<file path="config.mk">
export PLATFORM = asap7
export DESIGN_NAME = logic_unit_arbiter_flat
export DESIGN_NICKNAME = d
export VERILOG_FILES = /design/src/rtl/logic_unit_pkg.sv /design/src/rtl/logic_unit_arbiter_if.sv /design/src/rtl/logic_unit_alu.sv /design/src/rtl/logic_unit_arbiter.sv /design/src/flat_wrapper.sv
export SDC_FILE = /design/constraint.sdc
export NUM_CORES = 1
export LEC_CHECK = 0
export CAP_MARGIN = 20
export CORE_MARGIN = 3
export CORE_UTILIZATION = 35
export CORNER = WC
export CTS_BUF_LIST = BUFx8_ASAP7_75t_R
export CTS_CLUSTER_SIZE = 40
export DETAILED_ROUTE_END_ITERATION = 8
export DONT_BUFFER_PORTS = 1
export PLACE_DENSITY = 0.59
export SYNTH_ARGS = -nofsm -noshare
export SYNTH_HDL_FRONTEND = slang
export SYNTH_SLANG_ARGS = --single-unit
export TNS_END_PERCENT = 5
</file>
<file path="constraint.sdc">
# times in ps, capacitances in fF
create_clock -name clk -period 855 [get_ports clk]
set_input_delay 0 -clock clk [delete_from_list [all_inputs] [get_ports clk]]
set_output_delay 0 -clock clk [all_outputs]
set_load 2 [all_outputs]
</file>
<file path="src/rtl/logic_unit_pkg.sv">
// Shared definitions for the logic-unit arbiter slice: opcode encoding,
// FSM state encoding, requester count and the round-robin step helper.
package logic_unit_pkg;

  localparam int NREQ = 3;

  typedef enum logic [1:0] {
    OP_AND  = 2'b00,
    OP_OR   = 2'b01,
    OP_XOR  = 2'b10,
    OP_PASS = 2'b11
  } op_e;

  typedef enum logic [1:0] {
    S_IDLE = 2'd0,
    S_EXEC = 2'd1,
    S_RESP = 2'd2
  } state_e;

  // Next requester index in round-robin order, wrapping 2 -> 0.
  function automatic logic [1:0] rrNext(input logic [1:0] idx);
    return (idx == 2'd2) ? 2'd0 : idx + 2'd1;
  endfunction

endpackage

</file>
<file path="src/rtl/logic_unit_arbiter_if.sv">
// Request/grant/result bundle between the three requesters and the arbiter.
// The master side is the requester cluster; the slave side is the arbiter.
interface logic_unit_arbiter_if
  import logic_unit_pkg::*;
#(
  parameter int WIDTH = 1
);

  logic [NREQ-1:0]       req;
  logic [NREQ*WIDTH-1:0] a_in;
  logic [NREQ*WIDTH-1:0] b_in;
  logic [2*NREQ-1:0]     op_in;
  logic [NREQ-1:0]       gnt;
  logic [WIDTH-1:0]      y_out;
  logic [1:0]            y_id;
  logic                  y_valid;
  logic                  busy;

  modport master (
    output req, a_in, b_in, op_in,
    input  gnt, y_out, y_id, y_valid, busy
  );

  modport slave (
    input  req, a_in, b_in, op_in,
    output gnt, y_out, y_id, y_valid, busy
  );

endinterface

</file>
<file path="src/rtl/logic_unit_alu.sv">
// Combinational logic unit shared by all requesters: AND / OR / XOR / pass A.
module logic_unit_alu
  import logic_unit_pkg::*;
#(
  parameter int WIDTH = 1
) (
  input  logic [WIDTH-1:0] a_i,
  input  logic [WIDTH-1:0] b_i,
  input  logic [1:0]       op_i,
  output logic [WIDTH-1:0] y_o
);

  // Opcode decode; every encoding is used, pass-A doubles as the default.
  always_comb begin
    y_o = a_i;
    case (op_i)
      OP_AND:  y_o = a_i & b_i;
      OP_OR:   y_o = a_i | b_i;
      OP_XOR:  y_o = a_i ^ b_i;
      OP_PASS: y_o = a_i;
    endcase
  end

endmodule

</file>
<file path="src/rtl/logic_unit_arbiter.sv">
// Round-robin scheduler for one registered logic unit shared by three
// requesters. A grant captures the winner's operands, the following cycle
// computes and publishes a tagged result, and that result cycle can already
// grant the next requester, giving one operation every two cycles.
// Optional per-requester grant counters: define LOGIC_UNIT_ARB_STATS_EN.
module logic_unit_arbiter
  import logic_unit_pkg::*;
#(
  parameter int WIDTH = 1
) (
  input  logic clk,
  input  logic rst,
  logic_unit_arbiter_if.slave bus
`ifdef LOGIC_UNIT_ARB_STATS_EN
  ,
  output logic [8*NREQ-1:0] grant_cnt
`endif
);

  state_e           state_q, state_d;
  logic [1:0]       last_q, last_d;
  logic [WIDTH-1:0] a_q, a_d;
  logic [WIDTH-1:0] b_q, b_d;
  logic [1:0]       op_q, op_d;
  logic [1:0]       id_q, id_d;
  logic [NREQ-1:0]  gnt_q, gnt_d;
  logic [WIDTH-1:0] y_q, y_d;
  logic [1:0]       yId_q, yId_d;
  logic             yValid_q, yValid_d;
  logic             busy_q, busy_d;

  logic [1:0]       cand0, cand1;
  logic             winFound;
  logic [1:0]       winId;
  logic [WIDTH-1:0] aluY;

  logic_unit_alu #(.WIDTH(WIDTH)) u_alu (
    .a_i  (a_q),
    .b_i  (b_q),
    .op_i (op_q),
    .y_o  (aluY)
  );

  // Round-robin search starting just after the last winner.
  always_comb begin
    cand0    = rrNext(last_q);
    cand1    = rrNext(cand0);
    winFound = 1'b1;
    winId    = last_q;
    if (bus.req[cand0])       winId = cand0;
    else if (bus.req[cand1])  winId = cand1;
    else if (bus.req[last_q]) winId = last_q;
    else                      winFound = 1'b0;
  end

  // State register.
  always_ff @(posedge clk) begin
    if (rst) state_q <= S_IDLE;
    else     state_q <= state_d;
  end

  // Next-state logic: IDLE and RESP both arbitrate, EXEC always moves to RESP.
  always_comb begin
    state_d = state_q;
    case (state_q)
      S_IDLE:  state_d = winFound ? S_EXEC : S_IDLE;
      S_EXEC:  state_d = S_RESP;
      S_RESP:  state_d = winFound ? S_EXEC : S_IDLE;
      default: state_d = S_IDLE;
    endcase
  end

  // Next values of the capture and output registers for the current state.
  always_comb begin
    last_d   = last_q;
    a_d      = a_q;
    b_d      = b_q;
    op_d     = op_q;
    id_d     = id_q;
    gnt_d    = '0;
    y_d      = y_q;
    yId_d    = yId_q;
    yValid_d = 1'b0;
    busy_d   = (state_d != S_IDLE);
    case (state_q)
      S_IDLE, S_RESP: begin
        if (winFound) begin
          last_d       = winId;
          id_d         = winId;
          a_d          = bus.a_in[winId*WIDTH +: WIDTH];
          b_d          = bus.b_in[winId*WIDTH +: WIDTH];
          op_d         = bus.op_in[winId*2 +: 2];
          gnt_d[winId] = 1'b1;
        end
      end
      S_EXEC: begin
        y_d      = aluY;
        yId_d    = id_q;
        yValid_d = 1'b1;
      end
      default: ;
    endcase
  end

  // Datapath and output registers; reset drops any captured transaction.
  always_ff @(posedge clk) begin
    if (rst) begin
      last_q   <= 2'd2;
      a_q      <= '0;
      b_q      <= '0;
      op_q     <= '0;
      id_q     <= '0;
      gnt_q    <= '0;
      y_q      <= '0;
      yId_q    <= '0;
      yValid_q <= 1'b0;
      busy_q   <= 1'b0;
    end else begin
      last_q   <= last_d;
      a_q      <= a_d;
      b_q      <= b_d;
      op_q     <= op_d;
      id_q     <= id_d;
      gnt_q    <= gnt_d;
      y_q      <= y_d;
      yId_q    <= yId_d;
      yValid_q <= yValid_d;
      busy_q   <= busy_d;
    end
  end

  assign bus.gnt     = gnt_q;
  assign bus.y_out   = y_q;
  assign bus.y_id    = yId_q;
  assign bus.y_valid = yValid_q;
  assign bus.busy    = busy_q;

`ifdef LOGIC_UNIT_ARB_STATS_EN
  logic [NREQ-1:0][7:0] cnt_q;

  // Saturating per-requester grant counters, bumped once per grant pulse.
  always_ff @(posedge clk) begin
    if (rst) begin
      cnt_q <= '0;
    end else begin
      for (int i = 0; i < NREQ; i++) begin
        if (gnt_q[i] && (cnt_q[i] != 8'hFF)) cnt_q[i] <= cnt_q[i] + 8'd1;
      end
    end
  end

  assign grant_cnt = cnt_q;
`endif

endmodule

</file>
<file path="src/flat_wrapper.sv">
// flat-port wrapper written by rule: the top's interface ports become plain ports
module logic_unit_arbiter_flat import logic_unit_pkg::*;
#(
  parameter int WIDTH = 1
)
  (clk, rst, bus_req, bus_a_in, bus_b_in, bus_op_in, bus_gnt, bus_y_out, bus_y_id, bus_y_valid, bus_busy);
  logic_unit_arbiter_if #(.WIDTH(WIDTH)) bus_i ();
  input  logic clk;
  input  logic rst;
  input wire logic [$bits(bus_i.req)-1:0] bus_req;
  input wire logic [$bits(bus_i.a_in)-1:0] bus_a_in;
  input wire logic [$bits(bus_i.b_in)-1:0] bus_b_in;
  input wire logic [$bits(bus_i.op_in)-1:0] bus_op_in;
  output wire logic [$bits(bus_i.gnt)-1:0] bus_gnt;
  output wire logic [$bits(bus_i.y_out)-1:0] bus_y_out;
  output wire logic [$bits(bus_i.y_id)-1:0] bus_y_id;
  output wire logic [$bits(bus_i.y_valid)-1:0] bus_y_valid;
  output wire logic [$bits(bus_i.busy)-1:0] bus_busy;
  assign bus_i.req = bus_req;
  assign bus_i.a_in = bus_a_in;
  assign bus_i.b_in = bus_b_in;
  assign bus_i.op_in = bus_op_in;
  assign bus_gnt = bus_i.gnt;
  assign bus_y_out = bus_i.y_out;
  assign bus_y_id = bus_i.y_id;
  assign bus_y_valid = bus_i.y_valid;
  assign bus_busy = bus_i.busy;
  logic_unit_arbiter #(.WIDTH(WIDTH)) u_core (.clk(clk), .rst(rst), .bus(bus_i));
endmodule
</file>
[Word level (Yosys, flattened, before mapping)]
Cells that the tools add are included.
Storage, ports and cells
  register bits: 18
  bits in latches: 0
  memory bits (writable): 0
  ROM bits: 0
  bits of input ports: 17
  output and inout bits: 8
  logic and storage cells: 59
  memories kept: 0
Operators by class
  add/subtract/negate cells: 2
  $mul: 0
  divide/modulo/power cells: 0
  magnitude comparators: 5
  eq/ne operators: 7
  shift-type cells: 3
  mux-type cells: 19
  bitwise gates (word level): 5
  reduce and logical (&&, ||, !) cells: 7
Operators by type and width (count)
  $lt A2 B3 Y1 const B: 4
  $eq A2 B2 Y1 const B: 5
  $mux W1: 9
  $mux W2: 4
  $bmux W1 S2: 3
  $shiftx A3 B3 Y1: 2
  $shiftx A6 B4 Y2: 1
  $add A2 B1 Y2 const B: 2
  $eq A2 B1 Y1 const B: 2
  $logic_not A2 Y1: 2
  $pmux W1 S4: 1
  $pmux W2 S2: 1
  $reduce_or A3 Y1: 1
  $demux W1 S2: 1
  $ge A2 B1 Y1 const B: 1
  $not A1 Y1: 2
  $reduce_and A2 Y1: 1
  $reduce_bool A2 Y1: 1
  $reduce_or A2 Y1: 1
  $and A1 B1 Y1: 1
  $logic_and A1 B1 Y1: 1
  $or A1 B1 Y1: 1
  $xor A1 B1 Y1: 1

[Logic depth before layout (Yosys ltp)]
Gate-level depths: netlist of the first run.
  word-level depth: 12
  mapped depth: 6
  mapped depth without buffers: 4

[Modules after synthesis]
Synthesis of the first run repeated with hierarchy kept, for this count alone.
Unflattened totals
  cell total of the unflattened synthesis: 103
  area, all modules: 13.166 um^2
By module, submodules not included
  logic_unit_arbiter: times used 1, cells each 94, area each 12.320 um^2, sequential area each 4.666 um^2
  logic_unit_alu: times used 1, cells each 9, area each 0.846 um^2, sequential area each 0.000 um^2

[Least setup slack after synthesis of the first run]
OpenSTA, ideal clock, no wires.
  path kind: register -> register
  start: register u_core.last_q[1]
  end: register u_core.id_q[0]
  setup time: 27.3 ps
  arrival: 284.0 ps
  required time: 827.7 ps
  setup slack: 543.7 ps
  stages on the path, launching flop included: 7
  path buffers: 2
  period minus slack after synthesis: 311.3 ps
  cell sequence: DFFHQNx1 BUFx6f AND2x4 OA21x2 AOI221x1 OA211x2 BUFx3
Between the ends
  cells in the longest elaborated chain, start to end: 9
  elaborated cells on any way between the ends: 18
  those cells by class: 2 x add/sub; 2 x eq/ne; 13 x mux; 1 x reduce/logical
RTL lines
  from (decl): line logic_unit_arbiter.sv:21  | logic [1:0] last_q, last_d;
  from (signal assigned): line logic_unit_arbiter.sv:119  | last_q <= last_d;
  $add A2 B1 Y2 / $eq A2 B2 Y1 (equally long branches): line logic_unit_pkg.sv:22  | return (idx == 2'd2) ? 2'd0 : idx + 2'd1;
  $mux W2: line logic_unit_pkg.sv:22
  $add A2 B1 Y2 / $eq A2 B2 Y1 (equally long branches): line logic_unit_pkg.sv:22
  $mux W2: line logic_unit_pkg.sv:22
  $bmux W1 S2: line logic_unit_arbiter.sv:51  | else if (bus.req[cand1]) winId = cand1;
  $mux W1 (not written as such): line logic_unit_arbiter.sv:51
  $mux W1: line logic_unit_arbiter.sv:51
  $mux W1: line logic_unit_arbiter.sv:50  | if (bus.req[cand0]) winId = cand0;
  $reduce_and A2 Y1 (no source line)
  to (signal assigned): line logic_unit_arbiter.sv:123  | id_q <= id_d;
  to (decl): line logic_unit_arbiter.sv:25  | logic [1:0] id_q, id_d;
Parallel ways exist; a longest one is shown, timed or not. The select of a mux whose other input is x is not followed.
A chain may end at the register's enable or synchronous reset.

==> impl_metrics.ini, run 1 <==
[cells_and_area]
drive_gt1_share_pct = 35.2
fin_cells = 150
layout_common_cells = 17 x INVx1, 16 x BUFx2, 16 x DFFHQNx1
areaGrowthSynthToFinish_pct = 18.9
utilization_pct = 44.4
layout.nets = 126
multi_input_area_um2 = 6.46
insertedDiodeCount = 0
regArea_um2 = 4.67
nFillCells = 180
final_common_cell = INVx1

[sta]
fin_setup_tns_ps = 0
setup_viol = 0
grt_setup_unrepaired = no
hold_viol_final = 0
post-route-min-period_ps = 365
fmax_ghz = 2.74
report.final.slew_viol_count = 0
fin_ws_ps = 490
slew_headroom_pct = 62.3
holdWs_ps = 4.53
fin_crit_sh_pct = 42.7
clock_skew_ps = 2.39
worst_pin_slew_ps = 121

[logic_synthesis]
synth_top_area_share_pct = 37.1
ys_types = 25
post-synth-top-area-cell = DFFHQNx1
synthesis.nets = 112
synth.top_cells.by_area = DFFHQNx1 37%, OA31x2 7.0%, OA211x2 6.5%, INVx1 5.9%, NAND2x1 4.9%
ys_ff_latch = 16
synth_area_um2 = 12.6
ys_warn_count = 1
syn_inst = 95
synth-seq-area-share_pct = 37.1
avgSynthCellArea_um2 = 0.132

[power_and_ir_drop]
combPwrFrac_pct = 22.7
ir_drop_mv = 0.948
cellLeakagePower_nw = 153
power.switching_uw = 12.8
power.internal_uw = 38.3
clkPwrFrac_pct = 34.9
p_per_area_mw_per_mm2 = 3430
switching_share_pct = 24.9
seqPwrFrac_pct = 42.4

[worst_setup_path]
crit_path_cell_trace = NAND2x1 > AO32x1 > AO32x1 > BUFx2 > OA31x2
slowest_delay_ps = 122
critPathArrivalTime_ps = 408
path_class = reg2reg
crit_slowest_cell = DFFHQNx1
critPathLaunchType = register
cpMostUsedCell = AO32x1
critPathRequiredTime_ps = 898
worstSetupEndpointType = register
worst-path-max-fanout = 9

[floorplan]
placementRows = 21
ios = 25
initial_core_util_pct = 37.4
die-height_um = 12.0
core_area_um2 = 33.7
dieWidth_um = 12.0
die-area_um2 = 144

[min_path]
hold_class = in2reg

[global_route]
grt_pass1_vias = 815
grt_first_pass_wirelength_um = 408
overflow = 0
grt_max_degree = 15
grt_use_total_pct = 2.20

[routing]
wl_m2_um = 95
detail-route-antenna-nets = 0
first_pass_iters = 2
wl_m4_um = 66
drt_iter0_drc = 47
drc_errors = 0
vias = 881
wire_per_inst_um = 1.75
vias_per_cell = 5.87
dr_wl_m3_um = 90
routed_wl_um = 263

[place]
place.gp.congestion = 0.499
pre_cts_ws_ps = 505
hpwl_um = 214
numPortBuffers = 0
place_inst = 130

[cts]
cts_root_buffer = BUFx8
htree_num_levels = 1
clk_latency_ps = 62
cts_resized = 0
cts_setup_buffers = 0
cts_tree = built
numCtsBuffers = 3
hold_buffers = 16
clock_sinks = 16
cts_buffer_depth = 2
clk_pin_slew_ps = 20

[run]
cap_violations = 0

[outcome]
status = completed
==> final timing paths <==
check / slack [ps] / end / start / cells after the start
worst min-delay path: 5 / u_core.op_q[0]$_SDFFE_PP0P_ / bus_op_in[0] / 2
worst max register to register: 490 / u_core.op_q[1]$_SDFFE_PP0P_ / u_core.id_q[0]$_SDFFE_PP0P_ / 5
worst min register to register: 95 / u_core.bus.gnt[1]$_SDFF_PP0_ / u_core.state_q[0]$_SDFF_PP0_ / 1
worst max-delay path: 490 / u_core.op_q[1]$_SDFFE_PP0P_ / u_core.id_q[0]$_SDFFE_PP0P_ / 5
==> synth_stat cells <==
master,n
AO21x2,1
DFFHQNx1,16
OA21x2,2
BUFx4f,1
BUFx3,1
INVx1,17
AND3x2,1
NAND2x1,7
BUFx6f,2
AO21x1,5
OA211x2,7
NOR2x1,3
BUFx2,3
AOI21x1,5
AOI221x1,1
NOR3x1,1
XNOR2x2,1
AO221x1,2
AND2x2,1
AND3x1,3
AO32x1,5
OAI21x1,4
AND4x1,1
OA31x2,4
AND2x4,1
==> power groups by stage <==
stage                     Combinational (mW)  Clock (mW)  Sequential, mW
final                                 0.0116      0.0179          0.0217
after global routing                  0.0124      0.0187          0.0219
after CTS                             0.0118      0.0182          0.0217
after detailed placement             0.00990           0          0.0223
after global placement               0.00986           0          0.0222
after floorplan                       0.0109           0          0.0216
==> state kept, by name (all words and copies together) (netlist names) <==
name,cells
u_core.bus.gnt,3
u_core.bus.y_id,2
u_core.id_q,2
u_core.op_q,2
u_core.a_q,1
u_core.b_q,1
u_core.bus.busy,1
u_core.bus.y_out,1
u_core.bus.y_valid,1
u_core.last_q,1
u_core.state_q,1
==> logic make-up (layout without fill, tap and decap cells) <==
group / Yosys count / after routing / synth area share, %
AO/OA/AOI/OAI: 36 / 36 / 36.3
XOR/XNOR: 1 / 1 / 1.27
buffers and inverters: 24 / 37 / 11.6
flip-flops: 16 / 16 / 37.1
AND/OR/NAND/NOR: 18 / 18 / 13.8
==> routing by layer <==
| layer | global-route usage [%] | part of all wire (%) | vias to the layer above |
|---|---|---|---|
| M6 | 0 | 0 | 0 |
| M1 | - | - | 356 |
| M5 | 1.21 | 3.8 | 0 |
| M7 | 0 | 0 | - |
| M4 | 2.83 | 25 | 10 |
| M3 | 2.97 | 34 | 56 |
| M2 | 4.15 | 36 | 459 |
==> critical path, delay by kind of cell, from the launching register on <==
kind	cells	cell delay, ps
buffers and inverters	1	29
AOI/OAI and AO/OA	3	144
and+or+nand+nor	1	50
DFF	1	122
==> cell type report <==
| type | instances | share of cell area [%] |
|---|---|---|
| multi-input combinational | 55 | 43.2 |
| sequential | 16 | 31.2 |
| tap | 42 | 8.19 |
| timing repair buffer | 16 | 7.80 |
| inverter | 17 | 4.97 |
| clock buffer | 4 | 4.68 |
==> stage by stage <==
stage                     power (mW)  area [um^2]
after detailed placement      0.0322         13.1
after CTS                     0.0517         15.0
after global routing          0.0530         15.0
final                         0.0513         15.0
after floorplan               0.0325         12.6
after global placement        0.0321         13.1
Power figures use the tool's default switching activity.
==> run 2: changes to the inputs <==
--- a/config.mk
+++ b/config.mk
@@ -13,7 +13,7 @@
 export CTS_CLUSTER_SIZE = 40
 export DETAILED_ROUTE_END_ITERATION = 8
 export DONT_BUFFER_PORTS = 1
-export PLACE_DENSITY = 0.59
+export PLACE_DENSITY = 0.61
 export SYNTH_ARGS = -nofsm -noshare
 export SYNTH_HDL_FRONTEND = slang
 export SYNTH_SLANG_ARGS = --single-unit
==> constraint.sdc (replaced) <==
# times in ps, capacitances in fF
create_clock -name clk -period 300 [get_ports clk]
set_input_delay 0 -clock clk [delete_from_list [all_inputs] [get_ports clk]]
set_output_delay 0 -clock clk [all_outputs]
set_load 2 [all_outputs]
==> run 2 against run 1 <==
  * The run now ends with hold timing, setup timing unresolved
  * Utilization is 4.6 points higher
  * Hold slack worse by 5.9 ps
  * Highest routed layer unchanged
  * Clock power grew to 2.9 times the previous value
  * Sequential cell count stayed put
  * Clock skew is 0.55 ps lower
==> impl_metrics.ini, run 2 (synthesis results as in run 1) <==
[outcome]
status = finished, violations left
violations = hold timing, setup timing

[sta]
post-route-min-period_ps = 309
fin_ws_ps = -8.82
fmax_ghz = 3.24
clock_skew_ps = 1.84
setup_viol = 8
grt_setup_unrepaired = yes
holdWs_ps = -1.38
hold_viol_final = 1
report.final.slew_viol_count = 0
slew_headroom_pct = 73.9
worst_pin_slew_ps = 83.6
fin_crit_sh_pct = 103

[worst_setup_path]
worstSetupEndpointType = register
slowest_delay_ps = 97
crit_path_cell_trace = BUFx3 > NOR2x1 > AO221x1 > AO32x1 > OA31x2
critPathLaunchType = register
startpoint = u_core.id_q[0]$_SDFFE_PP0P_
worst-path-max-fanout = 4
critPathArrivalTime_ps = 353
crit_slowest_cell = DFFHQNx1
reg2reg_from = u_core.id_q[0]$_SDFFE_PP0P_
path_class = reg2reg
critPathRequiredTime_ps = 344

[place]
numPortBuffers = 0
hpwl_um = 221
place.gp.congestion = 0.514
pre_cts_ws_ps = -33.4

[global_route]
grt_first_pass_wirelength_um = 436
grt_use_total_pct = 2.38
overflow = 0
grt_max_degree = 10
grt_pass1_vias = 833

[cells_and_area]
final_common_cell = BUFx2
drive_gt1_share_pct = 46.5
areaGrowthSynthToFinish_pct = 31.2
layout.nets = 145
insertedDiodeCount = 0
layout_common_cells = 27 x BUFx2, 16 x DFFHQNx1, 15 x INVx1
utilization_pct = 49.0
largest_reg_flops = 3

[routing]
wl_m4_um = 64
wire_per_inst_um = 1.70
vias = 967
routed_wl_um = 287
detail-route-antenna-nets = 0
wl_m2_um = 95
drc_errors = 0
drt_iter0_drc = 42
first_pass_iters = 3
top_layer = M5
dr_wl_m3_um = 110
vias_per_cell = 5.72

[floorplan]
die-area_um2 = 144
dieWidth_um = 12.0
initial_core_util_pct = 37.4
core_area_um2 = 33.7
ios = 25
die-height_um = 12.0
placementRows = 21

[cts]
numCtsBuffers = 3
clock_sinks = 16
cts_tree = built
clk_latency_ps = 62
cts_root_buffer = BUFx8
cts_buffer_depth = 2
clk_pin_slew_ps = 20
htree_num_levels = 1

[power_and_ir_drop]
p_per_area_mw_per_mm2 = 9240
cellLeakagePower_nw = 178
ir_drop_mv = 2.50
total_power_uw = 153

[run]
cap_violations = 0

[min_path]
hold_class = in2reg
min_from = rst
-- run 2: cell types whose count changed in the layout (fill, tap and decap cells not counted), sizes merged --
cell and change:
BUF +18, AO21 +1
-- run 2: critical path, delay by kind of cell (launching register included) --
| family | cells | cell delay, ps |
|---|---|---|
| flip-flops | 1 | 97 |
| AO/OA/AOI/OAI | 3 | 132 |
| buffers and inverters | 1 | 45 |
| AND/OR/NAND/NOR | 1 | 17 |
-- run 2: cell type report --
type	count	area, um^2
clock buffers	4	0.700
fillers	181	17.2
inverters	17	0.773
multi-input cells	56	6.56
flip-flops and latches	16	4.67
well taps	42	1.22
repair buffers	34	2.58
-- run 2: per-layer routing --
metal | vias to the layer above | track usage [%]
M6 | 0 | 0
M7 | - | 0
M2 | 501 | 4.24
M3 | 60 | 3.49
M4 | 10 | 3.00
M5 | 0 | 1.32
M1 | 396 | -
-- run 2: repair_timing --
item / CTS / global route
setup buffers: 5 / 0
gates resized for setup: 6 / 2
pin swaps: 9 / 5
endpoints found under the hold margin: 14 / 9
hold buffers: 5 / 10
cloned: 1 / 0
setup endpoints to repair: 6 / 11
-- run 2: final timing paths --
path | end | slack (ps) | cells after the start
worst max-delay path | u_core.b_q$_SDFFE_PP0P_ | -9 | 5
worst min-delay path | u_core.bus.busy$_SDFF_PP0_ | -1 | 3
worst max register to register | u_core.b_q$_SDFFE_PP0P_ | -9 | 5
worst min register to register | u_core.id_q[1]$_SDFFE_PP0P_ | 102 | 2
-- run 2: power by group --
| group | internal [mW] | switching, mW |
|---|---|---|
| registers | 0.0569 | 0.00343 |
| clock network | 0.0353 | 0.0160 |
| logic | 0.0218 | 0.0189 |
| total | 0.114 | 0.0384 |
-- run 2: stage by stage --
step	instance area (um^2)	instances	TNS (ps)
2_1_floorplan	12.6	95	-43.9
3_3_place_gp	14.1	144	-133
3_5_place_dp	14.1	144	-153
4_1_cts	15.7	159	-32.9
5_1_grt	16.5	169	-117
6_report	16.5	169	-43.9
